[src/rtl/pixel_recon.sv]
// rtl/pixel_recon.sv - MED-predicted pixel reconstruction from a raster residual stream
// Optional gradient outputs enabled by defining PIXEL_RECON_GRAD_EN.
module pixel_recon #(
    parameter int IMAGE_W = 11,
    parameter int IMAGE_H = 9,
    parameter int PIX_W   = 16
) (
    input  logic             clk,
    input  logic             rst_n,
    input  logic             res_valid,
    output logic             res_ready,
    input  logic [PIX_W:0]   res_data,
    input  logic             res_sof,
    output logic             pix_valid,
    input  logic             pix_ready,
    output logic [PIX_W-1:0] pix_data,
    output logic             pix_sol,
    output logic             pix_eof,
    output logic             frame_err,
    output logic [PIX_W-1:0] grad_d1,
    output logic [PIX_W-1:0] grad_d2,
    output logic [PIX_W-1:0] grad_d3
);
    localparam int CW = $clog2(IMAGE_W);
    localparam int RW = (IMAGE_H > 1) ? $clog2(IMAGE_H) : 1;
    localparam logic [CW-1:0] LAST_COL = CW'(IMAGE_W - 1);
    localparam logic [RW-1:0] LAST_ROW = RW'(IMAGE_H - 1);

    logic [CW-1:0]    col, eff_col;
    logic [RW-1:0]    row, eff_row;
    logic [PIX_W-1:0] linebuf [IMAGE_W];
    logic [PIX_W-1:0] ra_q, prev_rb_q;
    logic [PIX_W-1:0] ra, rb, rc, px, rx, max_ab, min_ab;
    logic [PIX_W+1:0] sum;
    logic             accept, sof_err;

    assign res_ready = !pix_valid || pix_ready;
    assign accept    = res_valid && res_ready;
    assign sof_err   = res_sof && (col != '0 || row != '0);
    // A start-of-frame marker forces the pixel to (0,0) regardless of the counters.
    assign eff_col   = res_sof ? '0 : col;
    assign eff_row   = res_sof ? '0 : row;

    always_comb begin
        rb     = (eff_row == '0) ? '0 : linebuf[eff_col];
        rc     = (eff_col == '0) ? rb : prev_rb_q;
        ra     = (eff_col == '0) ? rb : ra_q;
        max_ab = (ra > rb) ? ra : rb;
        min_ab = (ra > rb) ? rb : ra;
        if (rc >= max_ab)
            px = min_ab;
        else if (rc <= min_ab)
            px = max_ab;
        else
            px = PIX_W'({1'b0, ra} + {1'b0, rb} - {1'b0, rc});
        sum = {2'b00, px} + {res_data[PIX_W], res_data};
        if (sum[PIX_W+1])
            rx = '0;
        else if (sum[PIX_W])
            rx = '1;
        else
            rx = sum[PIX_W-1:0];
    end

    always_ff @(posedge clk or negedge rst_n) begin
        if (!rst_n) begin
            pix_valid <= 1'b0;
            pix_data  <= '0;
            pix_sol   <= 1'b0;
            pix_eof   <= 1'b0;
            frame_err <= 1'b0;
            col       <= '0;
            row       <= '0;
            ra_q      <= '0;
            prev_rb_q <= '0;
        end else begin
            frame_err <= accept && sof_err;
            if (accept) begin
                pix_valid <= 1'b1;
                pix_data  <= rx;
                pix_sol   <= (eff_col == '0);
                pix_eof   <= (eff_col == LAST_COL) && (eff_row == LAST_ROW);
                ra_q      <= rx;
                prev_rb_q <= rb;
                if (eff_col == LAST_COL) begin
                    col <= '0;
                    row <= (eff_row == LAST_ROW) ? '0 : eff_row + RW'(1);
                end else begin
                    col <= eff_col + CW'(1);
                    row <= eff_row;
                end
            end else if (pix_ready) begin
                pix_valid <= 1'b0;
            end
        end
    end

    // Row 0 never reads the line buffer, so its contents need no reset.
    always_ff @(posedge clk) begin
        if (accept)
            linebuf[eff_col] <= rx;
    end

`ifdef PIXEL_RECON_GRAD_EN
    logic [PIX_W-1:0] rd;

    function automatic logic [PIX_W-1:0] abs_diff(input logic [PIX_W-1:0] a,
                                                  input logic [PIX_W-1:0] b);
        return (a > b) ? a - b : b - a;
    endfunction

    always_comb begin
        if (eff_row == '0)
            rd = '0;
        else if (eff_col == LAST_COL)
            rd = rb;
        else
            rd = linebuf[eff_col + CW'(1)];
    end

    always_ff @(posedge clk or negedge rst_n) begin
        if (!rst_n) begin
            grad_d1 <= '0;
            grad_d2 <= '0;
            grad_d3 <= '0;
        end else if (accept) begin
            grad_d1 <= abs_diff(rd, rb);
            grad_d2 <= abs_diff(rb, rc);
            grad_d3 <= abs_diff(rc, ra);
        end
    end
`else
    assign grad_d1 = '0;
    assign grad_d2 = '0;
    assign grad_d3 = '0;
`endif

endmodule

[config.mk]
export PLATFORM = ihp-sg13g2
export DESIGN_NAME = pixel_recon
export DESIGN_NICKNAME = d
export VERILOG_FILES = /design/src/rtl/pixel_recon.sv
export SDC_FILE = /design/constraint.sdc
export NUM_CORES = 1
export LEC_CHECK = 0
export ABC_AREA = 1
export CAP_MARGIN = 10
export CORE_ASPECT_RATIO = 0.6
export CORE_MARGIN = 30
export CORE_UTILIZATION = 65
export DETAILED_ROUTE_END_ITERATION = 8
export DONT_BUFFER_PORTS = 1
export PLACE_DENSITY = 0.87
export SYNTH_ARGS = -nofsm -noshare
export SYNTH_HDL_FRONTEND = slang
export SYNTH_SLANG_ARGS = --single-unit
[constraint.sdc]
create_clock -name clk -period 15.6 [get_ports clk]
set_input_delay 2.34 -clock clk [delete_from_list [all_inputs] [get_ports clk]]
set_output_delay 2.34 -clock clk [all_outputs]
set_load 0.05 [all_outputs]
---- Yosys cells after proc, flatten, opt, wreduce, memory -nomap -nowiden ----
Memories as Yosys holds them, arrays and structs flattened.
Index checks and enable logic that the tools add are counted.
word-level totals
  output and inout bits ................... 69
  memory bits (writable) .................. 176
  logic and storage cells ................. 49
  flip-flop bits (word level) ............. 44
  memories kept ........................... 1
memories
  memory   depth  bits a word  rd ports  clocked after memory_dff  wr ports  RTL line  RTL
  linebuf  11     16           1         0                         1         31        logic [PIX_W-1:0] linebuf [IMAGE_W];
cells by class
  equal/unequal tests ..................... 2
  add/subtract/negate cells ............... 5
  $lt $le $gt $ge ......................... 3
  reduce and logical (&&, ||, !) cells .... 12
  muxes and demuxes ....................... 18
operator list
  cell                   count
  $mux W16               9
  $mux W4                5
  $add A17 B17 Y18       1
  $add A16 B16 Y16       1
  $ge A16 B16 Y1         1
  $gt A16 B16 Y1         1
  $le A16 B16 Y1         1
  $sub A16 B16 Y16       1
  $add A4 B1 Y4 const B  2
  $eq A4 B4 Y1 const B   2
  $logic_not A4 Y1       2
  $reduce_bool A4 Y1     2
  $logic_and A1 B1 Y1    4
  $mux W1                4
  $logic_or A1 B1 Y1     2
  $reduce_bool A2 Y1     1
  $logic_not A1 Y1       1

---- Logic depth before layout (Yosys ltp) ----
Gate-level depths: netlist (run 1).
  depth after elaboration ................. 12
  depth in mapped cells ................... 71
  gate-level depth less buffers ........... 63

---- Worst setup path before layout (run 1) ----
No wires, ideal clock.
  path type ............................... in2reg
  start point ............................. input res_sof
  end point ............................... memory linebuf[7][8]
  path slack .............................. 9.053 ns
  data required time ...................... 15.472 ns
  arrival ................................. 6.419 ns
  stages .................................. 60
  cell sequence ........................... buf_16 > inv_8 > buf_16 > nand2_2 > buf_8 > buf_8 > buf_8 > a22oi_1 > a21oi_1 > or4_1 > nand2_1 > buf_8 > inv_1 > nand3_1 > nand2_2 > nor2_2 > nand3_1 > nor2b_2 > [... 24 more ...] > nand2_2 > nand2_2 > nand2_2 > nand2_2 > nand2_2 > nand3_1 > nand2_2 > nand3_1 > nand2_2 > nand2_2 > nand2_2 > nand2_2 > buf_8 > buf_16 > nand2_2 > nand2_2 > buf_8 > o21ai_1
on the way
  word-level cells in the longest chain between the ends .. 12
  elaborated cells on any way between the ends .. 20
ends and longest elaborated chain
  element                                                     RTL line  RTL
  start: declaration                                          13        input logic res_sof,
  $mux W4, on equally long branches                           41, 42
  $mem_v2 Z11 W16 / $logic_not A4 Y1 (equally long branches)  --
  $mux W16                                                    45        rb = (eff_row == '0) ? '0 : linebuf[eff_col];
  $mux W16                                                    47        ra = (eff_col == '0) ? rb : ra_q;
  $gt A16 B16 Y1                                              48, 49
  $mux W16                                                    49        min_ab = (ra > rb) ? rb : ra;
  $le A16 B16 Y1                                              52        else if (rc <= min_ab)
  $mux W16                                                    52
  $mux W16                                                    50        if (rc >= max_ab)
  $add A17 B17 Y18                                            56        sum = {2'b00, px} + {res_data[PIX_W], res_data};
  $mux W16                                                    59        else if (sum[PIX_W])
  $mux W16                                                    57        if (sum[PIX_W+1])
  end: declaration                                            31
Parallel ways exist; a longest one is shown, timed or not.

---- Worst setup path after layout (run 1) ----
  start point ............................. input res_sof
  end point ............................... memory linebuf[7][6]
Same word-level chain as after synthesis.

==> results of run 1 <==
==> final cells by class <==
| cell class | count | area [um^2] | area share, % |
|---|---|---|---|
| flip-flops and latches | 220 | 10780 | 37.71 |
| tie cells | 224 | 1626 | 5.689 |
| inverters | 155 | 912.6 | 3.193 |
| repair buffers | 128 | 929.0 | 3.251 |
| multi-input cells | 1475 | 12930 | 45.26 |
| clock inverters | 1 | 10.89 | 0.03809 |
| clock buffers | 33 | 1388 | 4.857 |
==> worst max-delay path by stage <==
stage             from                       to  cells after the start
2_1_floorplan  res_sof  linebuf[7][8]$_DFFE_PP_                     60
3_5_place_dp   res_sof  linebuf[7][6]$_DFFE_PP_                     60
6_report       res_sof  linebuf[7][6]$_DFFE_PP_                     62
3_3_place_gp   res_sof  linebuf[3][6]$_DFFE_PP_                     60
4_1_cts        res_sof  linebuf[7][6]$_DFFE_PP_                     60
5_1_grt        res_sof  linebuf[7][6]$_DFFE_PP_                     62
==> metrics by stage <==
step,instance area [um^2],utilization [%]
after floorplan,28670,-
after global placement,27180,66.67
after detailed placement,27180,66.67
after CTS,28580,70.10
after global routing,28580,70.10
final,28580,70.10
==> power by group <==
part / internal [mW] / switching, mW
Sequential: 1.01 / 0.110
Clock: 0.283 / 0.161
Combinational: 0.457 / 1.05
==> synth_stat cells (all sizes together) <==
master	number	area [um^2]
a22oi	40	433.9
and2	11	99.79
nor2b	59	564.3
xnor2	26	377.4
nor4	3	43.55
xor2	25	362.9
a221oi	2	29.03
dfrbpq	220	10780
o21ai	126	1143
nand3	93	843.7
nand4	7	76.20
a21oi	215	1978
tiehi	1	7.258
nand3b	4	50.80
buf	181	2417
nor2	311	2330
nor3	19	194.1
inv	155	912.6
tielo	1	7.258
or2	4	36.29
or4	2	29.03
mux2	2	36.29
nand2	476	3778
or3	1	12.70
nand2b	33	310.3
a21o	16	205.0
==> metal layers <==
metal / up-vias / routed length [um] / global-route usage (%)
Metal5: - / 72 / 0.02442
Metal4: 12 / 2580 / 0.1081
Metal3: 531 / 28630 / 19.29
Metal2: 6195 / 27260 / 23.00
Metal1: 6792 / - / -
==> flip-flops by register name, summed over array words and instances, names as in the netlist <==
register   cells
col            4
prev_rb_q     16
pix_sol        1
pix_valid      1
pix_data      16
linebuf      176
pix_eof        1
row            4
frame_err      1
==> critical path: cells and delay by family <==
family	cells	cell delay, ns
AND/OR/NAND/NOR	40	3.56
buffers and inverters	16	2.92
AO/OA/AOI/OAI	6	0.70
==> cell families (layout without fill, tap and decap cells) <==
group                  after synthesis  in the layout
AND/OR/NAND/NOR                   1023           1023
AO/OA/AOI/OAI                      399            399
buffers and inverters              336            317
flip-flops                         220            220
XOR/XNOR                            51             51
other                                2            224
multiplexers                         2              2
==> run_results.csv, run 1 <==
group,metric,value,unit
outcome,status,"complete, no violations",
place,gp_congestion,0.5025,
timing,finalCritPeriodShare,60.31,%
layout,layout_commonest_cell,"nand2_1",
clock_tree,clockBufferDepth,3,
layout,fin_nets,2259,
setup_path,worst-setup-path-type,"input pin to flip-flop",
setup_path,critPathLaunchType,"input pin",
floorplan,taps,0,
timing,setup_ws,6.192,ns
drt,wl,58540,um
clock_tree,numCtsBuffers,33,
yosys,ys_seq_area_share,39.84,%
yosys,ys_ff_latch,220,
timing,skew,0.008725,ns
clock_tree,cts_num_sinks,220,
drt,first_iter_violations,853,
place,dp.final_hpwl,47010,um
drt,ant_nets,0,
floorplan,die_w,323.4,um
timing,tns,0,ns
timing,max_slew_margin,74.86,%
timing,tightest_slew,0.6302,ns
setup_path,r2r_end,"linebuf[7][6]$_DFFE_PP_",
layout,stdcell_count,2236,
drt,wl_per_cell,26.18,um
floorplan,fp.dieArea,70510,um^2
clock_tree,cts-hold-fix-buffers,0,
grt,grt_pass1_wl,89500,um
place,placed_cells,2202,
drt,vias,13530,
yosys,avgSynthCellArea,13.31,um^2
yosys,synth_simple_gate_area_share,30.93,%
layout,n_antenna_cell,0,
power,p_leak,917.4,nW
layout,syn_to_final_growth,5.626,%
timing,rsz0062_at_grt,"false",
power,p_total,3.079,mW
setup_path,crit_fanout,8,
timing,max_freq,106.3,MHz
run,drv_cap,0,
yosys,synth_compound_area_share,14.00,%
yosys,synthMuxAreaShare,0.1341,%
setup_path,crit_path_top_delay_cell,"buf_1",
setup_path,r2r_cells,61,
yosys,synth_area,27060,um^2
drt,dr.pass1.iters,7,
yosys,ys_warn_count,1,
place,place_ws,6.175,ns
power,ir_drop,6604,uV
setup_path,crit_arrival,9.57,ns
layout,n_fill_cell,1955,
setup_path,cpPeakStageDelay,0.28,ns
grt,antenna_found_initial,0,
setup_path,critPathMostFrequentCell,"nand2_2",
timing,hold_viol,0,
setup_path,rrSetupSlack,7.86,ns
clock_tree,cts_resized,0,
yosys,synthXorXnorAreaFrac,2.736,%
floorplan,initial_core_util,66.37,%
yosys,syn_inst,2033,
floorplan,core,40770,um^2
grt,grt_usage,10.53,%
floorplan,io_pins,91,
clock_tree,cts_tree,"built",
timing,setup_viol,0,
clock_tree,cts_root_buf,"buf_8",
drt,drcViolationCount,0,
clock_tree,cts_setup_buffers,0,
clock_tree,clk_latency,0.30,ns
layout,final_cell_mix,"387 x nand2_1, 291 x nor2_1, 220 x dfrbpq_1",
clock_tree,clkTransAtPathRegs,0.03,ns
layout,drive_above_1_share,8.005,%
yosys,synth_comb_area_leader,"simple AND/OR/NAND/NOR gates",
floorplan,die_y,218.0,um
timing,drv_fanout,0,
worst_hold_path,min_from,"linebuf[7][13]$_DFFE_PP_",
yosys,synth.distinct_cells,41,
timing,timing.hold.ws,0.2906,ns
drt,via_per_inst,6.051,
grt,overflow,0,
grt,grt_pass1_vias,13370,
timing,slew_violations,0,
clock_tree,h-tree-depth,2,
timing,layout_min_cycle_time,9.408,ns
worst_hold_path,hold_path_depth,2,
floorplan,num_rows,41,
grt,grt_max_degree,45,
power,power_density,107.7,nW/um^2
setup_path,endpoint_kind,"flip-flop",
worst_hold_path,whs_endpoint,"linebuf[7][13]$_DFFE_PP_",
setup_path,required,15.76,ns
setup_path,r2r_start,"col[0]$_DFFE_PN0P_",
place,portBuffers,0,
worst_hold_path,min_path_type,"flip-flop to flip-flop",
Power figures use the tool's default switching activity.
==> run 2: changes to the inputs <==
--- a/config.mk
+++ b/config.mk
@@ -9,10 +9,10 @@
 export CAP_MARGIN = 10
 export CORE_ASPECT_RATIO = 0.6
 export CORE_MARGIN = 30
-export CORE_UTILIZATION = 65
+export CORE_UTILIZATION = 58
 export DETAILED_ROUTE_END_ITERATION = 8
 export DONT_BUFFER_PORTS = 1
-export PLACE_DENSITY = 0.87
+export PLACE_DENSITY = 0.82
 export SYNTH_ARGS = -nofsm -noshare
 export SYNTH_HDL_FRONTEND = slang
 export SYNTH_SLANG_ARGS = --single-unit
==> constraint.sdc (replaced) <==
create_clock -name clk -period 7.7 [get_ports clk]
set_input_delay 1.155 -clock clk [delete_from_list [all_inputs] [get_ports clk]]
set_output_delay 1.155 -clock clk [all_outputs]
set_load 0.05 [all_outputs]
==> run_results.csv, run 2 (synthesis results as in run 1) <==
group,metric,value,unit
outcome,status,"complete, no violations",
power,p_sw,2.743,mW
layout,reg_top3,"linebuf: 176 flops, pix_data: 16 flops, prev_rb_q: 16 flops",
timing,setup_ws,0.4817,ns
floorplan,initial_core_util,58.43,%
grt,grt_max_degree,45,
layout,fin_area,28900,um^2
clock_tree,clk_latency,0.25,ns
place,gp_congestion,0.5431,
place,portBuffers,0,
timing,drv_fanout,0,
power,p_leak,1237,nW
drt,wl,61100,um
layout,drive_above_1_share,8.418,%
layout,largest_reg_flops,176,
grt,busiest_layer,"Metal2",
timing,layout_min_cycle_time,7.218,ns
grt,overflow,0,
drt,dr_wl_metal4,2477,um
setup_path,worst-setup-path-type,"input pin to flip-flop",
grt,antenna_found_initial,0,
grt,grt_util_metal3,18.95,%
layout,n_antenna_cell,0,
timing,tightest_slew,0.7154,ns
setup_path,crit_fanout,8,
timing,rsz0062_at_grt,"false",
drt,wl_metal3,31380,um
power,internal-power,3.645,mW
layout,fin_nets,2280,
floorplan,die_w,338.8,um
layout,syn_to_final_growth,6.820,%
place,dp.final_hpwl,49340,um
clock_tree,cts_root_buf,"buf_16",
grt,grt_pass1_vias,13350,
timing,setup_viol,0,
place,placed_cell_area,27340,um^2
drt,first_iter_violations,766,
timing,finalCritPeriodShare,93.74,%
clock_tree,clkTransAtPathRegs,0.03,ns
clock_tree,clockBufferDepth,3,
setup_path,crit_path_top_delay_cell,"a22oi_1",
timing,slew_violations,0,
floorplan,fp.dieArea,77020,um^2
layout,final_cell_mix,"386 x nand2_1, 291 x nor2_1, 220 x dfrbpq_1",
layout,layout_commonest_cell,"nand2_1",
drt,wl_per_cell,27.07,um
worst_hold_path,min_path_type,"flip-flop to flip-flop",
drt,via_per_inst,5.980,
clock_tree,numCtsBuffers,33,
clock_tree,cts_tree,"built",
drt,drcViolationCount,0,
layout,regMostFlops,"linebuf",
grt,use_metal4,0.1168,%
power,seqPwrFrac,35.6,%
floorplan,core,46300,um^2
power,clockPowerShare,15.2,%
drt,ant_nets,0,
floorplan,num_rows,44,
setup_path,critPathLaunchType,"input pin",
grt,grt_usage,9.977,%
power,ir_drop,10200,uV
power,p_comb_share,49.1,%
setup_path,endpoint_kind,"flip-flop",
run,drv_cap,0,
power,p_total,6.389,mW
clock_tree,cts_num_sinks,220,
timing,max_freq,138.5,MHz
grt,use_metal2,20.69,%
setup_path,required,7.82,ns
floorplan,io_pins,91,
drt,dr.pass1.iters,5,
timing,tns,0,ns
clock_tree,cts-hold-fix-buffers,0,
timing,hold_viol,0,
drt,drt-metal2-wl,26660,um
setup_path,cpPeakStageDelay,0.37,ns
power,p_sw_share,42.93,%
timing,skew,0.006470,ns
floorplan,taps,0,
power,power_density,221.0,nW/um^2
timing,max_slew_margin,71.47,%
clock_tree,h-tree-depth,2,
setup_path,critPathMostFrequentCell,"nand2_2",
drt,vias,13500,
setup_path,crit_arrival,7.33,ns
floorplan,die_y,227.3,um
place,place_ws,0.1131,ns
grt,grt_pass1_wl,91760,um
[run 2: cell types whose count changed in the layout (fill, tap and decap cells not counted), sizes merged]
cell / delta
buf: +21
[run 2: stage by stage]
stage          cells  hold WS, ns  utilization [%]
2_1_floorplan   2255       0.2654                -
3_3_place_gp    2217       0.2784            59.04
4_1_cts         2251       0.2890            62.29
6_report        2257       0.2876            62.42
3_5_place_dp    2217       0.2810            59.04
5_1_grt         2257       0.3077            62.42
[run 2: power groups by stage]
stage | sequential (mW) | combinational [mW] | clock, mW
4_1_cts | 2.28 | 3.03 | 0.972
6_report | 2.28 | 3.14 | 0.974
5_1_grt | 2.30 | 3.41 | 1.01
3_3_place_gp | 2.28 | 2.92 | 0
2_1_floorplan | 2.22 | 2.71 | 0
3_5_place_dp | 2.29 | 3.01 | 0
[run 2: layer usage]
metal | vias up | part of all wire, %
Metal5 | - | 0.95
Metal4 | 35 | 4.1
Metal3 | 511 | 51
Metal2 | 6111 | 44
Metal1 | 6839 | -
[run 2: critical path: cells and delay by family]
family,cells,cell delay [ns]
buffers and inverters,9,1.50
AOI/OAI and AO/OA,6,1.03
and+or+nand+nor,35,3.50
xor gates and xnor gates,1,0.16
[run 2: what timing repair did]
action | CTS | global route
gates resized for setup | 0 | 3
setup buffers | 0 | 6
setup endpoints to repair | 0 | 144
[run 2: final cells by class]
| type | instances | area, um^2 |
|---|---|---|
| clock inverters | 1 | 10.89 |
| clock buffers | 33 | 1497 |
| inverters | 155 | 912.6 |
| flip-flops and latches | 220 | 10780 |
| fillers | 2445 | 17400 |
| repair buffers | 149 | 1139 |
| multi-input cells | 1475 | 12940 |
| tie cells | 224 | 1626 |
[run 2: final timing paths]
kind | endpoint | startpoint | slack (ns) | cells after the start
worst max register to register | linebuf[3][6]$_DFFE_PP_ | col[0]$_DFFE_PN0P_ | 1.21 | 51
min in group asynchronous | pix_eof$_DFFE_PN0P_ | rst_n | 1.01 | 0
worst min register to register | linebuf[7][4]$_DFFE_PP_ | linebuf[7][4]$_DFFE_PP_ | 0.29 | 2
max in group asynchronous | pix_data[13]$_DFFE_PN0P_ | rst_n | 6.63 | 0
worst max-delay path | linebuf[3][6]$_DFFE_PP_ | res_sof | 0.48 | 51
worst min-delay path | linebuf[7][4]$_DFFE_PP_ | linebuf[7][4]$_DFFE_PP_ | 0.29 | 2
==> run 3: changes to the inputs <==
--- a/config.mk
+++ b/config.mk
@@ -8,10 +8,11 @@
 export ABC_AREA = 1
 export CAP_MARGIN = 10
 export CORE_ASPECT_RATIO = 0.6
-export CORE_MARGIN = 30
+export CORE_MARGIN = 20
 export CORE_UTILIZATION = 58
 export DETAILED_ROUTE_END_ITERATION = 8
 export DONT_BUFFER_PORTS = 1
+export GPL_TIMING_DRIVEN = 0
 export PLACE_DENSITY = 0.82
 export SYNTH_ARGS = -nofsm -noshare
 export SYNTH_HDL_FRONTEND = slang
==> constraint.sdc (replaced) <==
create_clock -name clk -period 5.9 [get_ports clk]
set_input_delay 0.885 -clock clk [delete_from_list [all_inputs] [get_ports clk]]
set_output_delay 0.885 -clock clk [all_outputs]
set_load 0.05 [all_outputs]
==> run_results.csv, run 3 (synthesis results as in run 1) <==
group,metric,value,unit
outcome,status,"complete, but fails checks",
outcome,violations,"negative setup slack",
timing,skew,0.01001,ns
run,drv_cap,0,
layout,n_antenna_cell,0,
clock_tree,numCtsBuffers,33,
clock_tree,clk_latency,0.25,ns
layout,final_cell_mix,"413 x buf_1, 322 x nand2_1, 276 x nor2_1",
timing,max_freq,150.3,MHz
floorplan,core,45250,um^2
timing,tns,-124.56,ns
timing,layout_min_cycle_time,6.653,ns
layout,reg_top3,"linebuf: 176 flops, pix_data: 16 flops, prev_rb_q: 16 flops",
place,place_ws,-2.952,ns
clock_tree,h-tree-depth,2,
floorplan,die_w,318.8,um
grt,grt_max_degree,45,
floorplan,die_y,207.3,um
grt,antenna_found_initial,0,
timing,slew_violations,0,
place,placed_cell_area,29420,um^2
timing,tightest_slew,0.3724,ns
place,gp_congestion,0.5142,
layout,fin_area,36200,um^2
place,dp.final_hpwl,56520,um
clock_tree,cts_tree,"built",
layout,fin_nets,2738,
clock_tree,clockBufferDepth,3,
drt,via_per_inst,6.362,
floorplan,initial_core_util,59.79,%
drt,wl_per_cell,31.81,um
drt,ant_nets,0,
timing,drv_fanout,0,
timing,max_slew_margin,85.15,%
floorplan,io_pins,91,
clock_tree,cts_root_buf,"buf_16",
timing,setup_viol,192,
setup_path,critPathMostFrequentCell,"nand2_2",
grt,grt_pass1_wl,118500,um
layout,layout_commonest_cell,"buf_1",
setup_path,required,6.03,ns
timing,hold_viol,0,
clock_tree,clkTransAtPathRegs,0.03,ns
setup_path,crit_arrival,6.78,ns
setup_path,crit_path_top_delay_cell,"o21ai_1",
drt,drcViolationCount,0,
layout,n_fill_cell,1672,
floorplan,fp.dieArea,66090,um^2
setup_path,critical_path.startpoint,"res_sof",
clock_tree,cts-hold-fix-buffers,0,
drt,wl,86380,um
layout,drive_above_1_share,20.81,%
setup_path,critPathLaunchType,"input pin",
grt,grt_pass1_vias,15640,
floorplan,num_rows,43,
setup_path,crit_fanout,8,
setup_path,cpPeakStageDelay,0.22,ns
layout,regMostFlops,"linebuf",
layout,syn_to_final_growth,33.80,%
grt,grt_usage,15.60,%
setup_path,endpoint_kind,"flip-flop",
timing,setup_ws,-0.7529,ns
setup_path,worst-setup-path-type,"input pin to flip-flop",
drt,first_iter_violations,1677,
drt,vias,17270,
clock_tree,cts_num_sinks,220,
layout,largest_reg_flops,176,
setup_path,r2r_start,"col[1]$_DFFE_PN0P_",
grt,overflow,0,
timing,rsz0062_at_grt,"true",
worst_hold_path,min_from,"linebuf[7][14]$_DFFE_PP_",
worst_hold_path,min_path_type,"flip-flop to flip-flop",
floorplan,taps,0,
drt,dr.pass1.iters,6,
place,portBuffers,0,
timing,finalCritPeriodShare,112.8,%
## run 3: cell type report
| type | count | area [um^2] | share of cell area [%] |
|---|---|---|---|
| buffer | 178 | 2586 | 7.142 |
| clock buffer | 33 | 1497 | 4.135 |
| clock inverter | 1 | 10.89 | 0.03007 |
| inverter | 155 | 929.0 | 2.566 |
| multi-input combinational | 1475 | 13820 | 38.17 |
| sequential | 220 | 10780 | 29.77 |
| tie | 224 | 1626 | 4.491 |
| timing repair buffer | 429 | 4959 | 13.70 |
## run 3: metrics by stage
step           util (%)  instances  hold WS, ns
6_report          80.00       2715       0.2897
2_1_floorplan         -       2255       0.2654
3_3_place_gp      63.35       2255       0.2786
5_1_grt           80.00       2715       0.3022
3_5_place_dp      65.00       2358       0.2833
4_1_cts           77.92       2682       0.2903
## run 3: worst paths after layout
kind / to / slack [ns] / cells after the start
worst max-delay path: linebuf[2][15]$_DFFE_PP_ / -0.75 / 69
worst min-delay path: linebuf[7][14]$_DFFE_PP_ / 0.29 / 2
worst max register to register: linebuf[2][15]$_DFFE_PP_ / -0.66 / 71
worst min register to register: linebuf[7][14]$_DFFE_PP_ / 0.29 / 2
max in group asynchronous: pix_data[13]$_DFFE_PN0P_ / 5.10 / 0
min in group asynchronous: pix_sol$_DFFE_PN0P_ / 0.73 / 0
## run 3: metal layers
layer	global-route usage, %	wire (um)	vias to the layer above
Metal4	0.8933	8826	132
Metal2	33.68	35850	7807
Metal5	0.3699	1641	-
Metal3	28.06	40060	1560
Metal1	-	-	7775
## run 3: worst max-delay path, delay by kind of cell
kind | cells | cell delay (ns)
AO/OA/AOI/OAI | 3 | 0.42
buffers and inverters | 24 | 2.33
AND/OR/NAND/NOR | 42 | 3.11
## run 3: repair_timing
action | 4_1_cts | 5_1_grt
setup buffers | 323 | 80
resized for setup | 337 | 114
setup endpoints to repair | 192 | 192
pin swaps | 72 | 68
hold endpoints to repair | 0 | 0
Power of run 3 is left out: the tool's default activity adds up to more than one toggle a clock period on the data nets, which glitch-free logic cannot reach.
